The PDK used here is IHP SG13G2 with a modified .lib file: the timing, capacitance and power values were changed, while the .lef, .gds and wire RC files are unchanged. All results below are for the modified .lib, and differ from what the original PDK gives.

`config.mk`:
```
export PLATFORM = ihp-sg13g2
export DESIGN_NAME = rob
export DESIGN_NICKNAME = d
export VERILOG_FILES = /design/src/rtl/rob_pkg.sv /design/src/rtl/rob.sv
export SDC_FILE = /design/constraint.sdc
export NUM_CORES = 2
export LEC_CHECK = 0
export BUFFER_PORTS_ARGS = -buffer_cell sg13g2_buf_1
export CORE_MARGIN = 20
export CORE_UTILIZATION = 50
export DETAILED_ROUTE_END_ITERATION = 16
export LIB_FILES = /design/modified/sg13g2_stdcell_typ_1p20V_25C.lib
export PLACE_DENSITY = 0.75
export SLEW_MARGIN = 20
export SYNTH_ARGS = -nofsm -noshare
export SYNTH_HDL_FRONTEND = slang
export SYNTH_SLANG_ARGS = --single-unit
```
`constraint.sdc`:
```
create_clock -name clk_in -period 15.53 [get_ports clk_in]
set_clock_uncertainty 0.15 [all_clocks]
set_input_delay 1.553 -clock clk_in [delete_from_list [all_inputs] [get_ports clk_in]]
set_output_delay 1.553 -clock clk_in [all_outputs]
set_load 0.02 [all_outputs]
```
`src/rtl/rob_pkg.sv`:
```
// Shared definitions for the reorder buffer: sizing, instruction class codes,
// the per-entry record and the operand lookup/bypass helper.
package rob_pkg;

   localparam int ROB_WIDTH     = 8;
   localparam int ROB_WIDTH_BIT = 3;
   localparam int REG_ID_BIT    = 5;
   localparam int CNT_W         = ROB_WIDTH_BIT + 1;

   typedef enum logic [1:0] {
      ROB_ALU  = 2'd0,
      ROB_BR   = 2'd1,
      ROB_JALR = 2'd2
   } rob_type_e;

   typedef struct packed {
      logic                  busy;
      logic                  ready;
      rob_type_e             typ;
      logic [REG_ID_BIT-1:0] rd;
      logic                  pred;
      logic [31:0]           alt_pc;
      logic [31:0]           value;
      logic [31:0]           pc;
   } rob_entry_t;

   // Code 3 is unused by the decoder and behaves like a plain ALU op.
   function automatic rob_type_e decode_type(input logic [1:0] raw);
      case (raw)
         2'd1:    return ROB_BR;
         2'd2:    return ROB_JALR;
         default: return ROB_ALU;
      endcase
   endfunction

   // Returns {ready, value}; a result on the bus this cycle wins over storage.
   function automatic logic [32:0] query(input logic        st_ready,
                                         input logic [31:0] st_value,
                                         input logic        hit,
                                         input logic [31:0] hit_value);
      if (hit) return {1'b1, hit_value};
      return {st_ready, st_value};
   endfunction

endpackage

```
`src/rtl/rob.sv`:
```
// Reorder buffer. Allocates entries in program order from the decoder,
// accepts out-of-order results from the reservation stations, retires one
// entry per cycle to the register file and flushes on branch mispredict or
// jalr commit.
// Ports:
//   clk_in, rst_in (async, active high), rdy_in (stall when low)
//   issue_*  : allocation request, issue_tag returns the tail tag
//   res_*    : result write-back from the reservation stations
//   qj/qk_*  : operand lookup with same-cycle result bypass
//   commit_* : registered retirement pulse toward the register file
//   flush_*  : registered pipeline redirect pulse
module rob
   import rob_pkg::*;
(
   input  logic                     clk_in,
   input  logic                     rst_in,
   input  logic                     rdy_in,
   output logic                     rob_full,
   input  logic                     issue_valid,
   input  logic [1:0]               issue_type,
   input  logic [REG_ID_BIT-1:0]    issue_rd,
   input  logic                     issue_pred_taken,
   input  logic [31:0]              issue_alt_pc,
   output logic [ROB_WIDTH_BIT-1:0] issue_tag,
   input  logic                     res_valid,
   input  logic [ROB_WIDTH_BIT-1:0] res_tag,
   input  logic [31:0]              res_value,
   input  logic [31:0]              res_pc,
   input  logic [ROB_WIDTH_BIT-1:0] qj_tag,
   input  logic [ROB_WIDTH_BIT-1:0] qk_tag,
   output logic                     qj_ready,
   output logic                     qk_ready,
   output logic [31:0]              qj_value,
   output logic [31:0]              qk_value,
   output logic                     commit_valid,
   output logic [REG_ID_BIT-1:0]    commit_rd,
   output logic [31:0]              commit_value,
   output logic [ROB_WIDTH_BIT-1:0] commit_tag,
   output logic                     flush_out,
   output logic [31:0]              flush_pc
);

   rob_entry_t                entries_q [ROB_WIDTH];
   rob_entry_t                entries_d [ROB_WIDTH];
   logic [ROB_WIDTH_BIT-1:0]  head_q, head_d, tail_q, tail_d;
   logic [CNT_W-1:0]          count_q, count_d;
   logic                      commit_valid_q, commit_valid_d;
   logic [REG_ID_BIT-1:0]     commit_rd_q, commit_rd_d;
   logic [31:0]               commit_value_q, commit_value_d;
   logic [ROB_WIDTH_BIT-1:0]  commit_tag_q, commit_tag_d;
   logic                      flush_q, flush_d;
   logic [31:0]               flush_pc_q, flush_pc_d;

   rob_entry_t                head_ent;
   logic                      do_commit, issue_acc;
   logic [32:0]               qj_res, qk_res;

   // Full is judged on the pre-edge count: a slot freed by this cycle's
   // commit is not reusable until the next cycle.
   assign rob_full  = (count_q == CNT_W'(ROB_WIDTH));
   assign issue_tag = tail_q;
   assign issue_acc = rdy_in && issue_valid && !rob_full;
   assign head_ent  = entries_q[head_q];
   assign do_commit = rdy_in && head_ent.busy && head_ent.ready;

   assign qj_res   = query(entries_q[qj_tag].ready, entries_q[qj_tag].value,
                           res_valid && (res_tag == qj_tag), res_value);
   assign qk_res   = query(entries_q[qk_tag].ready, entries_q[qk_tag].value,
                           res_valid && (res_tag == qk_tag), res_value);
   assign qj_ready = qj_res[32];
   assign qj_value = qj_res[31:0];
   assign qk_ready = qk_res[32];
   assign qk_value = qk_res[31:0];

   always_comb begin
      entries_d      = entries_q;
      head_d         = head_q;
      tail_d         = tail_q;
      count_d        = count_q;
      commit_valid_d = 1'b0;
      commit_rd_d    = commit_rd_q;
      commit_value_d = commit_value_q;
      commit_tag_d   = commit_tag_q;
      flush_d        = 1'b0;
      flush_pc_d     = flush_pc_q;

      if (do_commit) begin
         case (head_ent.typ)
            ROB_BR: begin
               if (head_ent.value[0] != head_ent.pred) begin
                  flush_d    = 1'b1;
                  flush_pc_d = head_ent.alt_pc;
               end
            end
            default: begin
               commit_valid_d = 1'b1;
               commit_rd_d    = head_ent.rd;
               commit_value_d = head_ent.value;
               commit_tag_d   = head_q;
               if (head_ent.typ == ROB_JALR) begin
                  flush_d    = 1'b1;
                  flush_pc_d = head_ent.pc;
               end
            end
         endcase
      end

      if (rdy_in) begin
         if (flush_d) begin
            // Redirect: drop everything younger, including this edge's issue/result.
            for (int i = 0; i < ROB_WIDTH; i++) entries_d[i] = '0;
            head_d  = '0;
            tail_d  = '0;
            count_d = '0;
         end else begin
            if (res_valid && entries_q[res_tag].busy) begin
               entries_d[res_tag].ready = 1'b1;
               entries_d[res_tag].value = res_value;
               entries_d[res_tag].pc    = res_pc;
            end
            if (do_commit) begin
               entries_d[head_q].busy  = 1'b0;
               entries_d[head_q].ready = 1'b0;
               head_d = head_q + ROB_WIDTH_BIT'(1);
            end
            if (issue_acc) begin
               entries_d[tail_q].busy   = 1'b1;
               entries_d[tail_q].ready  = 1'b0;
               entries_d[tail_q].typ    = decode_type(issue_type);
               entries_d[tail_q].rd     = issue_rd;
               entries_d[tail_q].pred   = issue_pred_taken;
               entries_d[tail_q].alt_pc = issue_alt_pc;
               tail_d = tail_q + ROB_WIDTH_BIT'(1);
            end
            case ({issue_acc, do_commit})
               2'b10:   count_d = count_q + CNT_W'(1);
               2'b01:   count_d = count_q - CNT_W'(1);
               default: count_d = count_q;
            endcase
         end
      end
   end

   always_ff @(posedge clk_in or posedge rst_in) begin
      if (rst_in) begin
         for (int i = 0; i < ROB_WIDTH; i++) entries_q[i] <= '0;
         head_q         <= '0;
         tail_q         <= '0;
         count_q        <= '0;
         commit_valid_q <= 1'b0;
         commit_rd_q    <= '0;
         commit_value_q <= '0;
         commit_tag_q   <= '0;
         flush_q        <= 1'b0;
         flush_pc_q     <= '0;
      end else begin
         entries_q      <= entries_d;
         head_q         <= head_d;
         tail_q         <= tail_d;
         count_q        <= count_d;
         commit_valid_q <= commit_valid_d;
         commit_rd_q    <= commit_rd_d;
         commit_value_q <= commit_value_d;
         commit_tag_q   <= commit_tag_d;
         flush_q        <= flush_d;
         flush_pc_q     <= flush_pc_d;
      end
   end

   assign commit_valid = commit_valid_q;
   assign commit_rd    = commit_rd_q;
   assign commit_value = commit_value_q;
   assign commit_tag   = commit_tag_q;
   assign flush_out    = flush_q;
   assign flush_pc     = flush_pc_q;

endmodule

```
`ihp-sg13g2_excerpts/config.mk`:
```
# From ihp-sg13g2/config.mk (excerpt)
# A value set with ?= is a default, which the design's own settings replace.
export DONT_USE_CELLS += \
sg13g2_lgcp_1 \
sg13g2_sighold \
sg13g2_slgcp_1 \
sg13g2_dfrbp_2
export MIN_ROUTING_LAYER    ?= Metal2
export MAX_ROUTING_LAYER    ?= Metal5
```
`ihp-sg13g2_excerpts/tech.lef`:
```
# From ihp-sg13g2/lef/sg13g2_tech.lef (excerpt)
LAYER Metal2
  TYPE ROUTING ;
  DIRECTION VERTICAL ;
  PITCH 0.48 ;
  WIDTH 0.20 ;
END Metal2
LAYER Metal3
  TYPE ROUTING ;
  DIRECTION HORIZONTAL ;
  PITCH 0.42 ;
  WIDTH 0.20 ;
END Metal3
LAYER Metal4
  TYPE ROUTING ;
  DIRECTION VERTICAL ;
  PITCH 0.48 ;
  WIDTH 0.20 ;
END Metal4
LAYER Metal5
  TYPE ROUTING ;
  DIRECTION HORIZONTAL ;
  PITCH 0.42 ;
  WIDTH 0.20 ;
END Metal5
# From ihp-sg13g2/lef/sg13g2_stdcell.lef (excerpt)
SITE CoreSite
  CLASS CORE ;
  SIZE 0.48 BY 3.78 ;
END CoreSite
```
`ihp-sg13g2_excerpts/setRC.tcl`:
```
# From ihp-sg13g2/setRC.tcl (excerpt)
# Resistance in kohm and capacitance in pF, per um of wire. Final timing uses extracted values instead.
set_layer_rc -layer Metal2 -resistance 2.53519E-03 -capacitance 1.69121E-04
set_layer_rc -layer Metal3 -resistance 1.54329E-03 -capacitance 1.82832E-04
set_layer_rc -layer Metal4 -resistance 6.31424E-04 -capacitance 1.66454E-04
set_layer_rc -layer Metal5 -resistance 6.84051E-04 -capacitance 8.57431E-05
set_wire_rc -signal -resistance 2.07259E-03 -capacitance 1.73072E-04
set_wire_rc -clock -resistance 2.48603E-03 -capacitance 1.44812E-04
```
`ihp-sg13g2_excerpts/modified/cells.lib`:
```
/* modified .lib (not the original values) */
/* Excerpt of the modified library that the flow read. Cells: for some kinds of gate, the type with
   the most instances after synthesis. Some cells of the worst setup path after synthesis are
   included. Some of that path's arcs have their delay table, with only the index points near the
   path's slews and loads. Of an arc's conditions, only those that set its delay on the path are
   kept. Further tables are examples, with their first few index points only. Other cells,
   attributes and tables are omitted. */
/* /design/modified/sg13g2_stdcell_typ_1p20V_25C.lib (modified) */
library (sg13g2_stdcell_typ_1p20V_25C) {
  delay_model : table_lookup;
  capacitive_load_unit (1,pf);
  leakage_power_unit : "1pW";
  time_unit : "1ns";
  voltage_unit : "1V";
  input_threshold_pct_fall : 50;
  input_threshold_pct_rise : 50;
  nom_voltage : 1.2;
  output_threshold_pct_fall : 50;
  output_threshold_pct_rise : 50;
  slew_lower_threshold_pct_fall : 20;
  slew_lower_threshold_pct_rise : 20;
  slew_upper_threshold_pct_fall : 80;
  slew_upper_threshold_pct_rise : 80;
  power_lut_template (POWER_7x7ds1) {
    variable_1 : input_transition_time;
    variable_2 : total_output_net_capacitance;
  }
  lu_table_template (TIMING_DELAY_7x7ds1) {
    variable_1 : input_net_transition;
    variable_2 : total_output_net_capacitance;
  }
  power_lut_template (passive_POWER_7x1ds1) {
    variable_1 : input_transition_time;
  }
  cell (sg13g2_a21oi_1) {
    area : 9.072;
    cell_leakage_power : 145.386;
    pin (Y) {
      direction : "output";
      function : "!((A1*A2)+B1)";
      timing () {
        related_pin : "A1";
        timing_sense : negative_unate;
        timing_type : combinational;
        cell_rise (TIMING_DELAY_7x7ds1) {
          index_1 ("0.0186, 0.0966, 0.174");
          index_2 ("0.001, 0.0234");
          values ( \
            "0.0623906, 0.237675", \
            "0.0966216, 0.280845", \
            "0.11536, 0.317141" \
          );
        }
      }
    }
    pin (A1) {
      direction : "input";
      capacitance : 0.00271253;
    }
    pin (A2) {
      direction : "input";
      capacitance : 0.00274454;
    }
    pin (B1) {
      direction : "input";
      capacitance : 0.00259046;
    }
  }
  cell (sg13g2_and2_1) {
    area : 9.072;
    cell_leakage_power : 167.884;
    pin (X) {
      direction : "output";
      function : "(A*B)";
      timing () {
        related_pin : "A";
        timing_sense : positive_unate;
        timing_type : combinational;
        cell_rise (TIMING_DELAY_7x7ds1) {
          index_1 ("0.0186, 0.0966");
          index_2 ("0.001, 0.0234");
          values ( \
            "0.0649715, 0.13238", \
            "0.0965175, 0.16488" \
          );
        }
      }
    }
    pin (A) {
      direction : "input";
      capacitance : 0.00236458;
    }
    pin (B) {
      direction : "input";
      capacitance : 0.00235859;
    }
  }
  cell (sg13g2_buf_1) {
    area : 7.2576;
    cell_leakage_power : 127.968;
    pin (X) {
      direction : "output";
      function : "A";
      timing () {
        related_pin : "A";
        timing_sense : positive_unate;
        timing_type : combinational;
        cell_rise (TIMING_DELAY_7x7ds1) {
          index_1 ("0.0186, 0.0966");
          index_2 ("0.001, 0.0234, 0.039, 0.0648, 0.108");
          values ( \
            "0.0387667, 0.0899457, 0.123935, 0.180039, 0.273756", \
            "0.06472, 0.116398, 0.150443, 0.206458, 0.300319" \
          );
        }
      }
    }
    pin (A) {
      direction : "input";
      capacitance : 0.00153911;
    }
  }
  cell (sg13g2_dfrbpq_1) {
    area : 48.9888;
    cell_leakage_power : 484.99;
    pin (Q) {
      direction : "output";
      function : "IQ";
      timing () {
        related_pin : "CLK";
        timing_sense : non_unate;
        timing_type : rising_edge;
        cell_rise (TIMING_DELAY_7x7ds1) {
          index_1 ("0.0186, 0.0966");
          index_2 ("0.001, 0.0234");
          values ( \
            "0.192264, 0.272514", \
            "0.238476, 0.319433" \
          );
        }
      }
    }
    pin (CLK) {
      direction : "input";
      capacitance : 0.00240962;
      internal_power () {
        rise_power (passive_POWER_7x1ds1) {
          index_1 ("0.0186, 0.0966");
          values ( \
            "0.0086165, 0.00831519" \
          );
        }
      }
    }
    pin (D) {
      direction : "input";
      capacitance : 0.00123507;
    }
    pin (RESET_B) {
      direction : "input";
      capacitance : 0.00442539;
    }
    ff (IQ,IQN) {
      clear : "RESET_B'";
      clocked_on : "CLK";
      next_state : "D";
    }
  }
  cell (sg13g2_inv_1) {
    area : 5.4432;
    cell_leakage_power : 83.7943;
    pin (Y) {
      direction : "output";
      function : "!(A)";
      timing () {
        related_pin : "A";
        timing_sense : negative_unate;
        timing_type : combinational;
        cell_rise (TIMING_DELAY_7x7ds1) {
          index_1 ("0.0186, 0.0966, 0.174");
          index_2 ("0.001, 0.0234, 0.039");
          values ( \
            "0.01748, 0.0721624, 0.108916", \
            "0.0338584, 0.108272, 0.146491", \
            "0.0420404, 0.136876, 0.179551" \
          );
        }
      }
    }
    pin (A) {
      direction : "input";
      capacitance : 0.00194987;
    }
  }
  cell (sg13g2_mux2_1) {
    area : 18.144;
    pin (X) {
      direction : "output";
      function : "(!S*A0)+(S*A1)";
      timing () {
        related_pin : "A1";
        timing_sense : positive_unate;
        timing_type : combinational;
        cell_fall (TIMING_DELAY_7x7ds1) {
          index_1 ("0.0186, 0.0966");
          index_2 ("0.001, 0.0234");
          values ( \
            "0.0882641, 0.156309", \
            "0.117094, 0.186038" \
          );
        }
      }
    }
    pin (A0) {
      direction : "input";
      capacitance : 0.00280836;
    }
    pin (A1) {
      direction : "input";
      capacitance : 0.00291346;
    }
    pin (S) {
      direction : "input";
      capacitance : 0.00510081;
    }
  }
  cell (sg13g2_mux4_1) {
    area : 38.1024;
    cell_leakage_power : 492.874;
    pin (X) {
      direction : "output";
      function : "(A0*(!S0*!S1))+(A1*(S0*!S1))+(A2*(!S0*S1))+(A3*(S0*S1))";
      timing () {
        related_pin : "S0";
        timing_sense : negative_unate;
        timing_type : combinational;
        when : "(A2 * !A3 * S1)";
        cell_fall (TIMING_DELAY_7x7ds1) {
          index_1 ("0.174, 0.3294");
          index_2 ("0.001, 0.0234, 0.039");
          values ( \
            "0.236313, 0.309764, 0.346069", \
            "0.270132, 0.343409, 0.379566" \
          );
        }
      }
      internal_power () {
        related_pin : "S1";
        rise_power (POWER_7x7ds1) {
          index_1 ("0.0186, 0.0966");
          index_2 ("0.001, 0.0234, 0.039");
          values ( \
            "0.00535426, 0.00556968, 0.00560259", \
            "0.00556551, 0.00582643, 0.00584357" \
          );
        }
      }
    }
    pin (A0) {
      direction : "input";
      capacitance : 0.00281022;
    }
    pin (A1) {
      direction : "input";
      capacitance : 0.00278734;
    }
    pin (A2) {
      direction : "input";
      capacitance : 0.00280886;
    }
    pin (A3) {
      direction : "input";
      capacitance : 0.00287124;
    }
    pin (S0) {
      direction : "input";
      capacitance : 0.00833127;
    }
    pin (S1) {
      direction : "input";
      capacitance : 0.00506823;
    }
  }
  cell (sg13g2_nand2_1) {
    area : 7.2576;
    cell_leakage_power : 64.9965;
    pin (Y) {
      direction : "output";
      function : "!(A*B)";
      timing () {
        related_pin : "B";
        timing_sense : negative_unate;
        timing_type : combinational;
        cell_rise (TIMING_DELAY_7x7ds1) {
          index_1 ("0.0186, 0.0966, 0.174");
          index_2 ("0.001, 0.0234, 0.039");
          values ( \
            "0.0225072, 0.0767014, 0.113506", \
            "0.0444011, 0.113452, 0.151311", \
            "0.0560472, 0.142885, 0.184835" \
          );
        }
      }
      internal_power () {
        related_pin : "B";
        rise_power (POWER_7x7ds1) {
          index_1 ("0.0186, 0.0966");
          index_2 ("0.001, 0.0234");
          values ( \
            "0.00243605, 0.0026203", \
            "0.00224554, 0.0024503" \
          );
        }
      }
    }
    pin (A) {
      direction : "input";
      capacitance : 0.00222217;
    }
    pin (B) {
      direction : "input";
      capacitance : 0.00229315;
    }
  }
  cell (sg13g2_nor2_1) {
    area : 7.2576;
    cell_leakage_power : 67.168;
    pin (Y) {
      direction : "output";
      function : "!(A+B)";
      timing () {
        related_pin : "A";
        timing_sense : negative_unate;
        timing_type : combinational;
        cell_rise (TIMING_DELAY_7x7ds1) {
          index_1 ("0.0186, 0.0966");
          index_2 ("0.001, 0.0234");
          values ( \
            "0.0612439, 0.252459", \
            "0.0957915, 0.297898" \
          );
        }
      }
    }
    pin (A) {
      direction : "input";
      capacitance : 0.0022197;
    }
    pin (B) {
      direction : "input";
      capacitance : 0.00213091;
    }
  }
  cell (sg13g2_o21ai_1) {
    area : 9.072;
    cell_leakage_power : 83.5824;
    pin (Y) {
      direction : "output";
      function : "!((A1+A2)*B1)";
      timing () {
        related_pin : "B1";
        timing_sense : negative_unate;
        timing_type : combinational;
        when : "(!A1 * A2)";
        cell_fall (TIMING_DELAY_7x7ds1) {
          index_1 ("0.0186, 0.0966");
          index_2 ("0.001, 0.0234, 0.039");
          values ( \
            "0.0317538, 0.130438, 0.197272", \
            "0.0533714, 0.171501, 0.239341" \
          );
        }
      }
    }
    pin (A1) {
      direction : "input";
      capacitance : 0.00269724;
    }
    pin (A2) {
      direction : "input";
      capacitance : 0.00267248;
    }
    pin (B1) {
      direction : "input";
      capacitance : 0.0025677;
    }
  }
  cell (sg13g2_or2_1) {
    area : 9.072;
    cell_leakage_power : 139.023;
    pin (X) {
      direction : "output";
      function : "(A+B)";
      timing () {
        related_pin : "A";
        timing_sense : positive_unate;
        timing_type : combinational;
        cell_rise (TIMING_DELAY_7x7ds1) {
          index_1 ("0.0186, 0.0966, 0.174");
          index_2 ("0.001, 0.0234, 0.039");
          values ( \
            "0.0800407, 0.173724, 0.235399", \
            "0.132813, 0.22724, 0.28899", \
            "0.166846, 0.262507, 0.324199" \
          );
        }
      }
    }
    pin (A) {
      direction : "input";
      capacitance : 0.00187625;
    }
    pin (B) {
      direction : "input";
      capacitance : 0.00174581;
    }
  }
  cell (sg13g2_xnor2_1) {
    area : 14.5152;
    cell_leakage_power : 163.604;
    pin (Y) {
      direction : "output";
      function : "!(A^B)";
      timing () {
        related_pin : "A";
        timing_sense : non_unate;
        timing_type : combinational;
        cell_rise (TIMING_DELAY_7x7ds1) {
          index_1 ("0.0186, 0.0966, 0.174");
          index_2 ("0.001, 0.0234");
          values ( \
            "0.041885, 0.14354", \
            "0.0630921, 0.168309", \
            "0.0762663, 0.189703" \
          );
        }
      }
    }
    pin (A) {
      direction : "input";
      capacitance : 0.00449743;
    }
    pin (B) {
      direction : "input";
      capacitance : 0.00407065;
    }
  }
}
```
(results with the modified .lib)
# ---- Use of the excerpt's cells after synthesis
# lib_cell n area_um2
set synth_cell_usage {}
lappend synth_cell_usage {nand2_1 1508 10944.5}
lappend synth_cell_usage {dfrbpq_1 932 45657.6}
lappend synth_cell_usage {a21oi_1 701 6359.5}
lappend synth_cell_usage {buf_1 634 4601.3}
lappend synth_cell_usage {mux4_1 354 13488.2}
lappend synth_cell_usage {o21ai_1 255 2313.4}
lappend synth_cell_usage {inv_1 145 789.3}
lappend synth_cell_usage {mux2_1 117 2122.8}
lappend synth_cell_usage {nor2_1 58 420.9}
lappend synth_cell_usage {and2_1 48 435.5}
lappend synth_cell_usage {xnor2_1 15 217.7}
lappend synth_cell_usage {or2_1 4 36.3}
lappend synth_cell_usage {{types not in the excerpt (21)} 385 4681.6}
lappend synth_cell_usage {{all cells} 5156 92068.6}

# ---- Cell delays on the worst setup path before layout
# OpenSTA, ideal clock, no wires.
dict set report synth_path_start {
  path_type {input-to-output}
  port_arrival_ns 1.5530
}
# lib_cell arc edge_in_out in_slew_ns fanout load_cap_pF arc_delay_ns t_out_ns
set synth_path_arcs {}
lappend synth_path_arcs {buf_1 {A to X} {rise to rise} 0.0000 4 0.0088 0.0503 1.6033}
lappend synth_path_arcs {buf_1 {A to X} {rise to rise} 0.0352 7 0.0193 0.0861 1.6894}
lappend synth_path_arcs {buf_1 {A to X} {rise to rise} 0.0683 8 0.0794 0.2286 1.9180}
lappend synth_path_arcs {mux4_1 {S0 to X} {rise to fall} 0.2573 1 0.0029 0.2606 2.1786}
lappend synth_path_arcs {mux2_1 {A1 to X} {fall to fall} 0.0383 1 0.0022 0.0992 2.2778}
lappend synth_path_arcs {nand2_1 {B to Y} {fall to rise} 0.0304 1 0.0026 0.0300 2.3078}
lappend synth_path_arcs {o21ai_1 {B1 to Y} {rise to fall} 0.0251 1 0.0200 0.1186 2.4264}
dict set report synth_path_end {
  arrival_ns 2.4264
  t_required_ns 13.8270
  setup_slack_ns 11.4006
}

(results with the modified .lib)
==> results.toml <==
[sta]
slew_viol_final = 0
drv_fanout = 1
rsz0062_at_grt = "false"
slew_headroom = 0.6174
period_share = 0.3280
setup_viol = 0
tns_ns = 0
finalCriticalPeriod_ns = 5.094
hold_violations = 0
worst_slew_pin_slew_ns = 0.9593
fin_ws_ns = 10.44
fmax_ghz = 0.1963

[drt]
drc_errors = 0
wl_metal3_mm = 94.73
ant_nets = 0
drt-metal2-wl_mm = 109.2
wl_per_cell_um = 39.41
routed_wl_mm = 215.7
firstDrtPassIters = 5
vias = 40282
detail_route.iter0.violations = 2646
via_per_inst = 7.360
metal4_length_mm = 11.47

[critical_path]
worst_path_max_delay_cell = "buf_1"
critical_path.top_delay_family = "buffers and inverters"
worstPathMaxFanout = 8
worst-setup-path-type = "input pin to output pin"
crit_path_frequent_cell = "buf_1"
cp.required_ns = 13.83
critPathMaxStageDelay_ns = 0.29
end_kind = "output pin"
crit_chain = "buf_1, buf_1, buf_1, buf_1, buf_1, buf_1, mux4_1, mux2_1, nand2_1, o21ai_1, buf_1"
start_kind = "input pin"
startpoint = "qj_tag[2]"
cp.arrival_ns = 3.39
r2r_start = "head_q[2]"
crit_buf_inv = 7

[clock_network]
ctsResizeCount = 0
clockBufferDepth = 4
insertion_delay_ns = 0.28
cts_hold_buffers = 0
postCtsSetupBuffers = 0
clk_pin_slew_ns = 0.02
cts_root_buffer = "buf_16"
cts_tree = "built"
cts.sinks = 932
htree_num_levels = 5
cts_buffers = 166

[synth]
yosys.cell_types.count = 33
synth_warnings = 1
ys_ff_latch = 932
syn_area_mm2 = 0.09207
ys.flop_type = "dfrbpq_1"
synth_nets = 5274
syn-instance-count = 5156
yosysSeqAreaShare = 0.4959
syn_avg_cell_area_um2 = 17.86

[final_layout]
regArea_mm2 = 0.04566
fill_cells = 9229
final_nets = 5576
area_delta_synth_final_pct = 8.497
drive_gt1_frac = 0.03364
multiInputGateArea_mm2 = 0.03826

[job]
maxCapViolCount = 0

[min_path]
hp-class = "register to register"
min-delay-start = "commit_value[2]"

[floorplan]
pin_count = 262
coreArea_mm2 = 0.1815
die_y_um = 469.1
fp-row-count = 112
die_w_um = 469.1
initial_core_util = 0.5074
taps = 0
dieArea_mm2 = 0.2201

[grt]
grt_max_degree = 17
grt_use_total = 0.1232
grt_antenna_before_repair = 11
grt_pass1_wl_mm = 320.9
grt_overflow = 0
grt_pass1_vias = 39913

[status]
status = "finished, violations left"
violations = "max-fanout violations"

[placement]
dp_slack_ns = 10.46
place.detailed.hpwl_mm = 161.6
io_buffers = 261
gp_congestion = 0.5453

[pwr]
powerDensity_mw_per_mm2 = 94.19
ir_drop_mv = 2.823
leakage_uw = 4.241
## worst min-delay path, stage by stage (launching register included)
cell and delay, ns:
dfrbpq_1 0.20, nand2_1 0.03, o21ai_1 0.03
## state kept, by name (all words and copies together) (netlist names), 3 cells and up
signal and flops:
count_q 4, commit_rd 5, commit_tag 3, entries_q 848, flush_pc 32, commit_value 32, issue_tag 3, head_q 3
## Yosys cell counts, drive strengths merged, types with 12 or more instances
| cell type | count | area (um^2) |
|---|---|---|
| mux2 | 117 | 2123 |
| mux4 | 354 | 13490 |
| a22oi | 84 | 911.3 |
| nand3 | 12 | 108.9 |
| and2 | 48 | 435.5 |
| a21oi | 701 | 6359 |
| nor2 | 60 | 442.7 |
| inv | 145 | 789.3 |
| nand2 | 1509 | 10960 |
| xnor2 | 15 | 217.7 |
| dfrbpq | 932 | 45660 |
| o21ai | 255 | 2313 |
| buf | 843 | 7365 |
| nor2b | 17 | 157.9 |
## metal layers
layer,share of wire,up-vias,GRT usage
Metal5,0.0013,-,0
Metal4,0.053,37,0.005918
Metal3,0.44,1558,0.1933
Metal2,0.51,19703,0.3042
Metal1,-,18984,-
## placed cells by master, fill, tap and decap left out, types with 2 or more instances in the layout
master	n
or4_1	2
nor4_1	2
or2_1	4
nand3_1	12
a21oi_1	701
a21o_1	3
and3_1	8
buf_16	177
buf_1	977
nor2b_1	16
buf_8	2
a221oi_1	11
inv_1	145
and2_1	48
nor2_1	58
antennanp	4
nand4_1	8
o21ai_1	255
a22oi_1	84
xnor2_1	15
nand3b_1	3
nor3_1	10
nand2b_1	9
mux2_1	117
nor2_2	2
nand2_1	1508
and4_1	3
mux4_1	354
dfrbpq_1	932
## path summary, 6_finish.rpt
| path | end | slack [ns] | depth (start not counted) |
|---|---|---|---|
| setup / recovery | qj_value[28] | 10.44 | 11 |
| hold / removal | commit_value[2] | 0.16 | 2 |
| setup reg to reg | entries_q[151] | 11.96 | 20 |
| hold reg to reg | commit_value[2] | 0.16 | 2 |
| max in group asynchronous | entries_q[691] | 12.15 | 12 |
| min in group asynchronous | flush_out | 1.54 | 2 |
## per-stage QoR
step                      cell area (um^2)  total power (uW)  hold slack [ns]  cells    util
after floorplan                      92070              6148           0.1486   5156       -
after global routing                 99900              9755           0.1747   5473  0.5505
final                                99900              9409           0.1592   5473  0.5505
after global placement               91800              6404           0.1536   5290  0.5059
after detailed placement             91800              6499           0.1583   5290  0.5059
after CTS                            99870              9361           0.1642   5469  0.5504
## logic make-up after synthesis
family / Yosys count / share of synthesized area
AND/OR/NAND/NOR: 1696 / 0.1374
AO/OA/AOI/OAI: 1054 / 0.1062
buffers and inverters: 988 / 0.08856
flip-flops: 932 / 0.4959
multiplexers: 471 / 0.1696
XOR/XNOR: 15 / 0.002365
## where the power goes
group          switching, uW  internal (uW)
registers                449           3660
clock network            670           2180
logic                   1260           1180
total                   2380           7030
## area by class of cell
type                       instances  share of cell area
clock buffer                     179             0.08084
inverter                         145            0.007901
sequential                       932              0.4571
timing repair buffer             977             0.07098
multi-input combinational       3236              0.3830
antenna                            4           0.0002180
No activity file was read; power rests on OpenSTA's default activity.
